`config.mk`:
```
export PLATFORM = asap7
export DESIGN_NAME = xadc_sample_sequencer
export DESIGN_NICKNAME = d
export VERILOG_FILES = /design/src/rtl/xadc_seq_pkg.sv /design/src/rtl/xadc_sample_sequencer.sv
export SDC_FILE = /design/constraint.sdc
export NUM_CORES = 1
export LEC_CHECK = 0
export BUFFER_PORTS_ARGS = -buffer_cell BUFx2_ASAP7_75t_R
export CAP_MARGIN = 20
export CORE_ASPECT_RATIO = 0.5
export CORE_UTILIZATION = 40
export CORNER = TC
export DETAILED_ROUTE_END_ITERATION = 8
export PLACE_DENSITY = 0.66
export SYNTH_ARGS = -nofsm -noshare
export SYNTH_HDL_FRONTEND = slang
export SYNTH_SLANG_ARGS = --single-unit
export TNS_END_PERCENT = 10
```
`constraint.sdc`:
```
# times in ps, capacitances in fF
create_clock -name clk -period 460 [get_ports clk]
set_clock_uncertainty 5 [all_clocks]
set_input_delay 23 -clock clk [delete_from_list [all_inputs] [get_ports clk]]
set_output_delay 23 -clock clk [all_outputs]
set_load 1 [all_outputs]
```
`src/rtl/xadc_seq_pkg.sv`:
```
// Shared constants for the XADC sample sequencer: DRP configuration table,
// channel result addresses and FSM state encodings.
package xadc_seq_pkg;

    localparam int NUM_CFG = 3;

    typedef logic [2:0] state_t;

    localparam state_t ST_CFG_WR      = 3'd0;
    localparam state_t ST_CFG_WAIT    = 3'd1;
    localparam state_t ST_IDLE        = 3'd2;
    localparam state_t ST_RD_REQ      = 3'd3;
    localparam state_t ST_RD_WAIT     = 3'd4;
    localparam state_t ST_CFG_RB_REQ  = 3'd5;
    localparam state_t ST_CFG_RB_WAIT = 3'd6;

    // 0x40 config0: 16-sample averaging; 0x41 config1: continuous sequence;
    // 0x49 sequence select: VAUX3 and VAUX11.
    function automatic logic [6:0] cfg_addr(input int idx);
        case (idx)
            0:       return 7'h40;
            1:       return 7'h41;
            2:       return 7'h49;
            default: return 7'h00;
        endcase
    endfunction

    function automatic logic [15:0] cfg_data(input int idx);
        case (idx)
            0:       return 16'h1000;
            1:       return 16'h2000;
            2:       return 16'h0808;
            default: return 16'h0000;
        endcase
    endfunction

    // Result registers: VP/VN, VAUX3, VAUX11, on-chip temperature.
    function automatic logic [6:0] ch_addr(input int idx);
        case (idx)
            0:       return 7'h03;
            1:       return 7'h13;
            2:       return 7'h1B;
            default: return 7'h00;
        endcase
    endfunction

endpackage

```
`src/rtl/xadc_sample_sequencer.sv`:
```
// Configures the XADC over DRP, then reads NUM_CH result registers per EOC.
// Optional macro XADC_SEQ_READBACK_EN adds a verify read after each config write.
module xadc_sample_sequencer
    import xadc_seq_pkg::*;
#(
    parameter int NUM_CH     = 2,
    parameter int TIMEOUT    = 64,
    parameter int OUT_SIGNED = 1
) (
    input  logic        clk,
    input  logic        rst,
    input  logic        eoc,
    output logic        rd_req,
    output logic        wr_en,
    output logic [6:0]  addr,
    output logic [15:0] wr_data,
    input  logic        rd_data_rdy,
    input  logic [15:0] rd_data,
    output logic        sample_valid,
    output logic [1:0]  sample_ch,
    output logic [11:0] sample_data,
    output logic        cfg_done,
    output logic        timeout_err,
    output logic        overrun,
    output logic        cfg_err
);

    localparam int TW = (TIMEOUT > 1) ? $clog2(TIMEOUT) : 1;
    localparam int IW = (NUM_CFG > 1) ? $clog2(NUM_CFG) : 1;
    localparam logic [TW-1:0] T_LAST    = TW'(TIMEOUT - 1);
    localparam logic [IW-1:0] CFG_LAST  = IW'(NUM_CFG - 1);
    localparam logic [1:0]    CH_LAST   = 2'(NUM_CH - 1);
    localparam logic          SIGN_FLIP = (OUT_SIGNED != 0);

    state_t          state;
    logic            armed;
    logic [IW-1:0]   cfg_idx;
    logic [1:0]      ch;
    logic [TW-1:0]   tcount;
    logic            pending;
    logic            in_wait;
    logic            ack;
    logic            expired;
    logic            unused_bits;

    assign unused_bits = ^rd_data[3:0];

`ifdef XADC_SEQ_READBACK_EN
    assign in_wait = (state == ST_CFG_WAIT) || (state == ST_RD_WAIT) ||
                     (state == ST_CFG_RB_WAIT);
`else
    assign in_wait = (state == ST_CFG_WAIT) || (state == ST_RD_WAIT);
`endif
    assign ack     = in_wait && rd_data_rdy;
    assign expired = in_wait && !rd_data_rdy && (tcount == T_LAST);

    // Requests decode straight from state so each lasts exactly one cycle;
    // armed holds them off for the first cycle after reset.
    // NOTE: every always_comb output gets a default first, so no latch is inferred.
    always_comb begin
        rd_req  = 1'b0;
        wr_en   = 1'b0;
        addr    = 7'h00;
        wr_data = 16'h0000;
        if (armed) begin
            case (state)
                ST_CFG_WR: begin
                    wr_en   = 1'b1;
                    addr    = cfg_addr(int'(cfg_idx));
                    wr_data = cfg_data(int'(cfg_idx));
                end
                ST_RD_REQ: begin
                    rd_req = 1'b1;
                    addr   = ch_addr(int'(ch));
                end
`ifdef XADC_SEQ_READBACK_EN
                ST_CFG_RB_REQ: begin
                    rd_req = 1'b1;
                    addr   = cfg_addr(int'(cfg_idx));
                end
`endif
                default: ;
            endcase
        end
    end

    // NOTE: sequential state uses non-blocking assignments only, so every
    // register sees pre-edge values regardless of statement order.
    always_ff @(posedge clk) begin
        if (rst) begin
            state        <= ST_CFG_WR;
            armed        <= 1'b0;
            cfg_idx      <= '0;
            ch           <= 2'd0;
            tcount       <= '0;
            pending      <= 1'b0;
            cfg_done     <= 1'b0;
            timeout_err  <= 1'b0;
            overrun      <= 1'b0;
            sample_valid <= 1'b0;
            sample_ch    <= 2'd0;
            sample_data  <= 12'h000;
`ifdef XADC_SEQ_READBACK_EN
            cfg_err      <= 1'b0;
`endif
        end else begin
            armed        <= 1'b1;
            sample_valid <= 1'b0;
            if (in_wait)
                tcount <= tcount + 1'b1;
            if (expired)
                timeout_err <= 1'b1;

            // IDLE consumes eoc itself; elsewhere it is queued one deep.
            if (eoc && state != ST_IDLE) begin
                if (pending)
                    overrun <= 1'b1;
                else
                    pending <= 1'b1;
            end

            case (state)
                ST_CFG_WR: begin
                    if (armed) begin
                        state  <= ST_CFG_WAIT;
                        tcount <= '0;
                    end
                end
                ST_CFG_WAIT: begin
                    if (ack || expired) begin
`ifdef XADC_SEQ_READBACK_EN
                        state <= ST_CFG_RB_REQ;
`else
                        if (cfg_idx == CFG_LAST) begin
                            cfg_done <= 1'b1;
                            state    <= ST_IDLE;
                        end else begin
                            cfg_idx <= cfg_idx + 1'b1;
                            state   <= ST_CFG_WR;
                        end
`endif
                    end
                end
`ifdef XADC_SEQ_READBACK_EN
                ST_CFG_RB_REQ: begin
                    state  <= ST_CFG_RB_WAIT;
                    tcount <= '0;
                end
                ST_CFG_RB_WAIT: begin
                    if (ack || expired) begin
                        if (ack && rd_data != cfg_data(int'(cfg_idx)))
                            cfg_err <= 1'b1;
                        if (cfg_idx == CFG_LAST) begin
                            cfg_done <= 1'b1;
                            state    <= ST_IDLE;
                        end else begin
                            cfg_idx <= cfg_idx + 1'b1;
                            state   <= ST_CFG_WR;
                        end
                    end
                end
`endif
                ST_IDLE: begin
                    if (eoc || pending) begin
                        pending <= 1'b0;
                        ch      <= 2'd0;
                        state   <= ST_RD_REQ;
                    end
                end
                ST_RD_REQ: begin
                    state  <= ST_RD_WAIT;
                    tcount <= '0;
                end
                ST_RD_WAIT: begin
                    if (ack || expired) begin
                        if (ack) begin
                            sample_valid <= 1'b1;
                            sample_ch    <= ch;
                            sample_data  <= {rd_data[15] ^ SIGN_FLIP, rd_data[14:4]};
                        end
                        if (ch == CH_LAST) begin
                            state <= ST_IDLE;
                        end else begin
                            ch    <= ch + 1'b1;
                            state <= ST_RD_REQ;
                        end
                    end
                end
                default: state <= ST_CFG_WR;
            endcase
        end
    end

`ifndef XADC_SEQ_READBACK_EN
    assign cfg_err = 1'b0;
`endif

endmodule

```
## Word-level counts from Yosys, hierarchy flattened

Cells that the tools add are included.
Widths: inputs -> output; s select.

| storage, ports and cells | value |
|---|---|
| flip-flop bits (word level) | 33 |
| bits of input ports | 20 |
| output and inout bits | 44 |
| logic and storage cells | 83 |

| cells by class | value |
|---|---|
| $add $sub $neg | 3 |
| equal/unequal tests | 15 |
| multiplexer cells | 30 |
| bitwise logic cells | 4 |
| reduce and logical (&&, ||, !) cells | 19 |

Operators by type and width:

| kind | count |
|---|---|
| $pmux 14 s3 | 1 |
| $mux 14 | 2 |
| $pmux 7 s3 | 1 |
| $pmux 3 s5 | 1 |
| $pmux 5 s3 | 1 |
| $pmux 7 s2 | 1 |
| $mux 3 | 4 |
| $mux 6 | 2 |
| $pmux 6 s2 | 1 |
| $mux 1 | 10 |
| $reduce_and 3->1 | 3 |
| $mux 2 | 4 |
| $reduce_and 4->1 | 2 |
| $mux 7 | 1 |
| $add 6x1->6 const B | 1 |
| $eq 3x2->1 const B | 2 |
| $eq 6x6->1 const B | 1 |
| $ne 2x2->1 const B | 3 |
| $add 2x1->2 const B | 2 |
| $eq 2x1->1 const B | 2 |
| $eq 2x2->1 const B | 2 |
| $logic_and 1x1->1 | 4 |
| $logic_not 2->1 | 2 |
| $ne 2x1->1 const B | 2 |
| 11 further kinds | 16 |

## Logic depth before layout (Yosys ltp)

Gate-level depths: netlist (run 1).

| logic depth | value |
|---|---|
| depth in word-level cells | 7 |
| mapped depth | 7 |
| mapped depth without buffers | 6 |

## Worst setup path after synthesis (run 1)

OpenSTA, ideal clock, no wires.

| timing path | value |
|---|---|
| path kind | reg-to-reg |
| start point | reg state[2] |
| end point | reg ch[0] |
| setup time | 6.5 ps |
| arrival | 296.8 ps |
| data required time | 448.5 ps |
| slack | 151.7 ps |
| stages on the path, launching flop included | 7 |
| path buffers | 0 |
| period minus slack after synthesis | 308.3 ps |
| cells stage by stage | DFFHQNx1 > XNOR2x1 > OR5x2 > OA21x2 > AO21x2 > AO21x1 > AO221x2 |

| on the way | value |
|---|---|
| word-level cells in the longest chain between the ends | 7 |
| elaborated cells on any way between the ends | 14 |
| those cells by class | eq/ne: 6; mux: 1; reduce/logical: 7 |

Ends and longest elaborated chain:

| item | line | text |
|---|---|---|
| start: declaration | xadc_sample_sequencer.sv:35 | `state_t state;` |
| start signal: assignment | xadc_sample_sequencer.sv:91 | `state <= ST_CFG_WR;` |
| start signal: assignment | xadc_sample_sequencer.sv:125 | `state <= ST_CFG_WAIT;` |
| start signal: assignment | xadc_sample_sequencer.sv:136 | `state <= ST_IDLE;` |
| $eq 3x1->1 or $eq 3x3->1 (tied branches) | xadc_sample_sequencer.sv:52, xadc_sample_sequencer.sv:122 |  |
| $logic_or 1x1->1 | xadc_sample_sequencer.sv:52 | `assign in_wait = (state == ST_CFG_WAIT) \|\| (state == ST_RD_WAIT);` |
| $logic_and 1x1->1 (2 in series) | xadc_sample_sequencer.sv:55 | `assign expired = in_wait && !rd_data_rdy && (tcount == T_LAST);` |
| $logic_or 1x1->1 | xadc_sample_sequencer.sv:175 | `if (ack \|\| expired) begin` |
| $ne 2x1->1 (no source line) | - |  |
| $reduce_and 4->1 (no source line) | - |  |
| end signal: assignment | xadc_sample_sequencer.sv:184 | `ch <= ch + 1'b1;` |
| end: declaration | xadc_sample_sequencer.sv:38 | `logic [1:0] ch;` |

Several ways; a longest one is shown, not always the timed one.
A chain may end at the register's enable or synchronous reset.

## Worst setup path in the final report (run 1)

| timing path | value |
|---|---|
| start point | reg state[1] |
| end point | reg ch[0] |

Same word-level chain as after synthesis.

==> results of run 1 <==
==> metal layers <==
layer	routed length [microns]	share of wire (%)	vias to the layer above
M1	-	-	753
M2	190	40	971
M3	194	41	99
M4	61	13	33
M5	25	5.3	0
M6	0	0	0
M7	0	0	-
==> power by group through the flow <==
stage | Sequential (W) | Clock (W) | Combinational, W
global placement | 0.0000931 | 0 | 0.0000230
detailed placement | 0.0000931 | 0 | 0.0000232
global route | 0.0000897 | 0.0000612 | 0.0000269
CTS | 0.0000896 | 0.0000575 | 0.0000255
finish | 0.0000896 | 0.0000571 | 0.0000255
floorplan | 0.0000914 | 0 | 0.0000238
==> cells by family (layout without fill, tap and decap cells) <==
family	count (synthesis)	after routing	synth area share, %
compound gates	54	54	22.8
xor+xnor	6	6	4.00
buf+inv	61	101	14.6
flops	33	33	39.4
other cells	1	15	0.179
simple gates	50	50	19.0
==> worst max path at each step <==
stage,slack (ps),cells after the start,to
3_5_place_dp,129,6,ch[0]
4_1_cts,125,6,ch[0]
6_report,122,6,ch[0]
3_3_place_gp,131,6,ch[0]
5_1_grt,116,6,ch[0]
2_1_floorplan,152,6,ch[0]
==> through the flow <==
stage | power (W) | instance area (sq um) | worst slack [ps] | utilization (%)
floorplan | 0.000115 | 25.0 | 152 | -
detailed placement | 0.000116 | 27.4 | 129 | 46.0
global route | 0.000178 | 29.2 | 116 | 49.1
finish | 0.000172 | 29.2 | 122 | 49.1
CTS | 0.000173 | 29.2 | 125 | 49.1
global placement | 0.000116 | 27.4 | 131 | 46.0
==> final cells by class <==
type                    instances  area, sq um
clock inverters                 1       0.0729
well taps                      40         1.17
tie cells                      15        0.656
clock buffers                   7        0.700
multi-input cells             110         11.2
repair buffers                 60         4.39
inverters                      33         1.44
fillers                       336         30.3
flip-flops and latches         33         9.62
==> flip-flops by register name, indices dropped and copies added, names as in the netlist <==
signal,count
sample_data,12
tcount,6
state,3
cfg_idx,2
ch,2
sample_ch,2
armed,1
cfg_done,1
overrun,1
pending,1
sample_valid,1
timeout_err,1
==> cells in the mapped netlist <==
master | count | area (sq um)
NOR2x1 | 6 | 0.525
OA21x2 | 8 | 0.816
OR4x2 | 1 | 0.117
XNOR2x1 | 1 | 0.175
TIELOx1 | 1 | 0.0437
OAI21x1 | 2 | 0.233
BUFx2 | 26 | 1.90
AO221x2 | 1 | 0.160
OR4x1 | 1 | 0.102
INVx1 | 33 | 1.44
AO32x1 | 1 | 0.117
BUFx3 | 1 | 0.0875
NOR3x1 | 1 | 0.160
AND4x2 | 2 | 0.233
AO21x1 | 22 | 1.92
XOR2x2 | 5 | 0.802
AO21x2 | 1 | 0.102
BUFx6f | 1 | 0.146
OR2x2 | 2 | 0.175
OA211x2 | 17 | 1.98
DFFHQNx1 | 33 | 9.62
NAND2x1 | 5 | 0.437
AND4x1 | 1 | 0.102
OR3x1 | 8 | 0.700
AND3x1 | 15 | 1.31
AOI21x1 | 2 | 0.233
OR2x4 | 1 | 0.117
AND2x2 | 6 | 0.525
OR5x2 | 1 | 0.131
==> repair_timing <==
action | 4_1_cts | 5_1_grt
setup endpoints to repair | 0 | 0
hold endpoints to repair | 16 | 0
hold buffers | 15 | 0
==> results.py, run 1 <==
metrics = {
    "clock_network": {
        "h-tree-depth": 2,
        "cts_tree": "done",
        "post_cts_resized": 0,
        "insertion_delay_ps": 56,
        "cts_setup_buffers": 0,
        "clkTransAtPathRegs_ps": 21,
        "clock_sinks": 33,
        "clock_path_buffers": 2,
        "root_buffer": "BUFx4",
        "cts_made_buffers": 5,
    },
    "global_route": {
        "grtUsageTotal_pct": 6.18,
        "gr-total-overflow": 0,
        "grt_pass1_vias": 1861,
        "grt_pass1_wl_microns": 788,
        "grt.busiest_layer": "M2",
        "m3_usage_pct": 10.2,
        "m2_usage_pct": 14.0,
        "grt_max_degree": 29,
        "grtUsagem4_pct": 3.80,
    },
    "drt": {
        "vias_per_cell": 6.21,
        "dr.pass1.iters": 3,
        "totalWireLength_microns": 471,
        "postRouteAntennaNets": 0,
        "drtIter0Drc": 41,
        "wl_per_cell_microns": 1.58,
        "drcViolationCount": 0,
        "vias": 1856,
    },
    "setup_path": {
        "start_kind": "register",
        "r2r_setup_slack_ps": 122,
        "max_stage_delay_ps": 80,
        "critPathKind": "register to register",
        "worst_r2r_path_depth": 6,
        "cp.required_ps": 508,
        "rr_startpoint": "state[1]",
        "worst_setup_path_end_kind": "register",
        "cp_slowest_cell": "DFFHQNx1",
        "critPathTopFamily": "compound AO/OA/AOI/OAI gates",
        "rr_endpoint": "ch[0]",
        "critPathBufInv": 1,
        "critPathLaunch": "state[1]",
        "cp_cell_sequence": "INVx1, OR5x2, OA21x2, AO21x2, AO21x1, AO221x2",
        "worstPathMaxFanout": 9,
        "cp.arrival_ps": 385,
    },
    "placed_design": {
        "dpl.hpwl_microns": 330,
        "placedCellCount": 276,
        "globalplace.congestion": 0.497,
        "port_buffers": 44,
    },
    "floorplanning": {
        "num_rows": 20,
        "coreArea_sq_um": 59.5,
        "start_util_pct": 41.1,
        "ios": 64,
        "die_area_sq_um": 98.2,
        "die_y_microns": 7.53,
        "die_w_microns": 13.1,
    },
    "final_layout": {
        "diodes": 0,
        "final_cell_mix": "BUFx2 (60), INVx1 (33), DFFHQNx1 (33), AO21x1 (22), OA211x2 (17)",
        "fin_nets": 278,
        "area.growth.synth_to_final_pct": 19.7,
        "final_common_cell": "BUFx2",
        "layout.cells.non_filler": 299,
        "drive_above_1_share_pct": 43.6,
    },
    "logic_synthesis": {
        "ys.warnings.count": 1,
        "syn_area_per_cell_sq_um": 0.119,
        "ys_ff_latch": 33,
        "synthCells": 205,
        "ys_types": 29,
        "synth-seq-area-share_pct": 39.4,
        "synthesis.area_sq_um": 24.4,
    },
    "timing": {
        "finalCritPeriodShare_pct": 73.4,
        "holdWs_ps": 6.30,
        "finalSetupTns_ps": 0,
        "finalHoldViolations": 0,
        "worst_slew_pin_slew_ps": 168,
        "slew_headroom_pct": 47.5,
        "fin_crit_ps": 338,
        "clock.fmax_mhz": 2960,
        "rsz0062_at_grt": "no",
        "slew_violations": 0,
        "setup_viol": 0,
    },
    "pwr": {
        "intPower_w": 0.000126,
        "p_comb_share_pct": 14.8,
        "clkPwrFrac_pct": 33.2,
        "pwr-share-seq_pct": 52.0,
        "p_per_area_mw_per_mm2": 5890,
        "leakage_nw": 28.8,
        "switchingPower_w": 0.0000457,
        "peakVddDrop_uv": 2750,
        "swShare_pct": 26.5,
    },
    "hold_path": {
        "hold_depth": 2,
        "holdPathEnd": "sample_valid",
        "min-delay-start": "rd_data_rdy",
        "hold_path.class": "input port to register",
    },
    "status": {
        "outcome": "finished, final reports clean",
    },
    "flow_run": {
        "cap_violations": 0,
    },
}
(Power assumes the default switching activity.)
==> run 2: changes to the inputs <==
Settings changed: ABC_AREA set to 1, PLACE_DENSITY 0.66 to 0.68.
Clock period 460 ps to 300 ps, I/O delays scaled along.
==> run 2 against run 1 <==
  * Worst hold slack worse by 3.7 ps
  * Largest cell class unchanged
  * Largest power group unchanged
  * Core utilization increased by 2.1 points
  * Highest routed layer unchanged
  * Cell area increased by 6.2%
==> results.py, run 2 <==
metrics = {
    "status": {
        "outcome": "finished, final reports clean",
    },
    "logic_synthesis": {
        "synth-seq-area-share_pct": 37.9,
        "ys_types": 27,
        "synth_most_common_cell": "INVx1",
        "syn_area_per_cell_sq_um": 0.120,
        "yosys.area_share.adder_pct": 0,
        "synthSimpleGateAreaFrac_pct": 25.9,
        "synthesis.area_sq_um": 25.4,
        "synth_top_cell_by_area": "DFFHQNx1",
        "yosys.area_share.xor_xnor_pct": 0.632,
        "synthCells": 212,
        "synth_area_leaders": "DFFHQNx1 (38%), NAND2x1 (7.6%), INVx1 (6.9%)",
        "yosys_most_used_dff": "DFFHQNx1",
        "yosys.area.top_type_share_pct": 37.9,
        "synth_compound_area_share_pct": 21.0,
        "ys_ff_latch": 33,
        "synth_comb_area_leader": "simple AND/OR/NAND/NOR gates",
        "ys.warnings.count": 1,
        "synthTopCellsByCount": "INVx1 (40), DFFHQNx1 (33), BUFx2 (22), NAND2x1 (22), OA211x2 (14)",
        "synthArstFlopShare_pct": 0,
    },
    "clock_network": {
        "clock_path_buffers": 2,
        "h-tree-depth": 2,
        "root_buffer": "BUFx4",
        "cts_made_buffers": 5,
        "cts_tree": "done",
        "clock_sinks": 33,
        "insertion_delay_ps": 54,
        "clkTransAtPathRegs_ps": 20,
    },
    "floorplanning": {
        "die_y_microns": 7.63,
        "ios": 64,
        "die_w_microns": 13.3,
        "num_rows": 20,
        "coreArea_sq_um": 60.7,
        "die_area_sq_um": 101,
        "start_util_pct": 41.9,
    },
    "flow_run": {
        "cap_violations": 0,
    },
    "final_layout": {
        "postLayoutCellArea_sq_um": 31.1,
        "final_cell_mix": "BUFx2 (61), INVx1 (40), DFFHQNx1 (31), NAND2x1 (22), TIELOx1 (15)",
        "diodes": 0,
        "final_common_cell": "BUFx2",
        "final.fill_count": 331,
        "largest_register_ffs": 12,
        "top_regs": "sample_data (12), tcount (6), state (3)",
        "area.growth.synth_to_final_pct": 22.3,
        "layout.cells.non_filler": 314,
        "drive_above_1_share_pct": 39.4,
        "regMostFlops": "sample_data",
        "fin_util_pct": 51.2,
        "fin_nets": 294,
    },
    "drt": {
        "wl_per_cell_microns": 1.40,
        "totalWireLength_microns": 440,
        "dr.pass1.iters": 2,
        "vias": 1806,
        "drcViolationCount": 0,
        "drtIter0Drc": 47,
        "postRouteAntennaNets": 0,
        "vias_per_cell": 5.75,
    },
    "global_route": {
        "grt_max_degree": 30,
        "gr-total-overflow": 0,
        "grt_pass1_wl_microns": 748,
        "grt_pass1_vias": 1799,
        "grtUsageTotal_pct": 5.71,
    },
    "placed_design": {
        "placed_area_sq_um": 29.0,
        "port_buffers": 44,
        "dpl.hpwl_microns": 332,
        "globalplace.congestion": 0.499,
        "placedCellCount": 290,
    },
    "setup_path": {
        "worst_setup_path_end_kind": "primary output",
        "critPathKind": "register to primary output",
        "worstPathMaxFanout": 5,
        "start_kind": "register",
        "cp.required_ps": 280,
        "cp.arrival_ps": 272,
    },
    "timing": {
        "finalHoldViolations": 0,
        "fin_crit_ps": 292,
        "finalCritPeriodShare_pct": 97.4,
        "rsz0062_at_grt": "yes",
        "setup_viol": 0,
        "worst_slew_pin_slew_ps": 126,
        "slew_violations": 0,
        "clock.fmax_mhz": 3420,
        "slew_headroom_pct": 60.5,
        "finalSetupTns_ps": 0,
    },
    "hold_path": {
        "hold_path.class": "input port to register",
    },
    "pwr": {
        "p_per_area_mw_per_mm2": 8360,
        "leakage_nw": 29.7,
        "peakVddDrop_uv": 4160,
        "total_power_w": 0.000260,
    },
}
[run 2: what timing repair did]
action	in CTS	in global routing
endpoints found under the hold margin	21	0
gates resized for setup	1	2
pin swaps	0	0
hold buffers	16	0
endpoints found under the setup margin	2	5
setup buffers	0	1
[run 2: final timing paths]
check | startpoint | to | slack (ps) | depth (start not counted)
max | state[1] | addr[3] | 8 | 5
min | rd_data[12] | sample_data[8] | 3 | 3
max reg2reg | state[1] | ch[1] | 10 | 7
min reg2reg | tcount[2] | tcount[2] | 56 | 1
[run 2: power breakdown]
group,leakage (nW),switching (W),internal [W],total (W)
Clock,0.801,0.0000417,0.0000395,0.0000812
Combinational,21.5,0.0000246,0.0000181,0.0000427
Sequential,7.36,0.00000249,0.000133,0.000136
[run 2: logic make-up (layout without fill, tap and decap cells)]
kind of cell	Yosys count	in the layout
AND/OR/NAND/NOR	65	65
other	1	15
XOR/XNOR	1	1
buffers and inverters	66	114
flip-flops	33	33
AO/OA/AOI/OAI	46	46
[run 2: final cells by class]
| class | instances | area [sq um] | share of cell area (%) |
|---|---|---|---|
| inverter | 43 | 1.97 | 6.34 |
| tie | 15 | 0.656 | 2.11 |
| multi-input combinational | 112 | 12.1 | 38.9 |
| clock buffer | 7 | 0.700 | 2.25 |
| sequential | 33 | 9.65 | 31.1 |
| tap | 40 | 1.17 | 3.76 |
| timing repair buffer | 64 | 4.84 | 15.6 |
[run 2: through the flow]
stage / setup WS [ps] / hold slack (ps)
floorplan: 18.5 / 29.4
global placement: 12.5 / 41.5
detailed placement: 10.9 / 42.3
CTS: 2.58 / 2.25
global route: -1.33 / 1.24
finish: 7.69 / 2.64
[run 2: routing by layer]
metal / GRT usage, % / wire length [microns] / up-vias
M1: - / - / 762
M2: 11.6 / 174 / 908
M3: 11.2 / 202 / 96
M4: 2.56 / 36 / 40
M5: 2.77 / 27 / 0
M6: 0 / 0 / 0
M7: 0 / 0 / -
[run 2: critical path: stages, from the launching register on]
cell and delay, ps:
DFFHQNx2 79, NAND2x1 33, NOR2x1 27, AND2x4 27, AO32x1 30, BUFx2 21
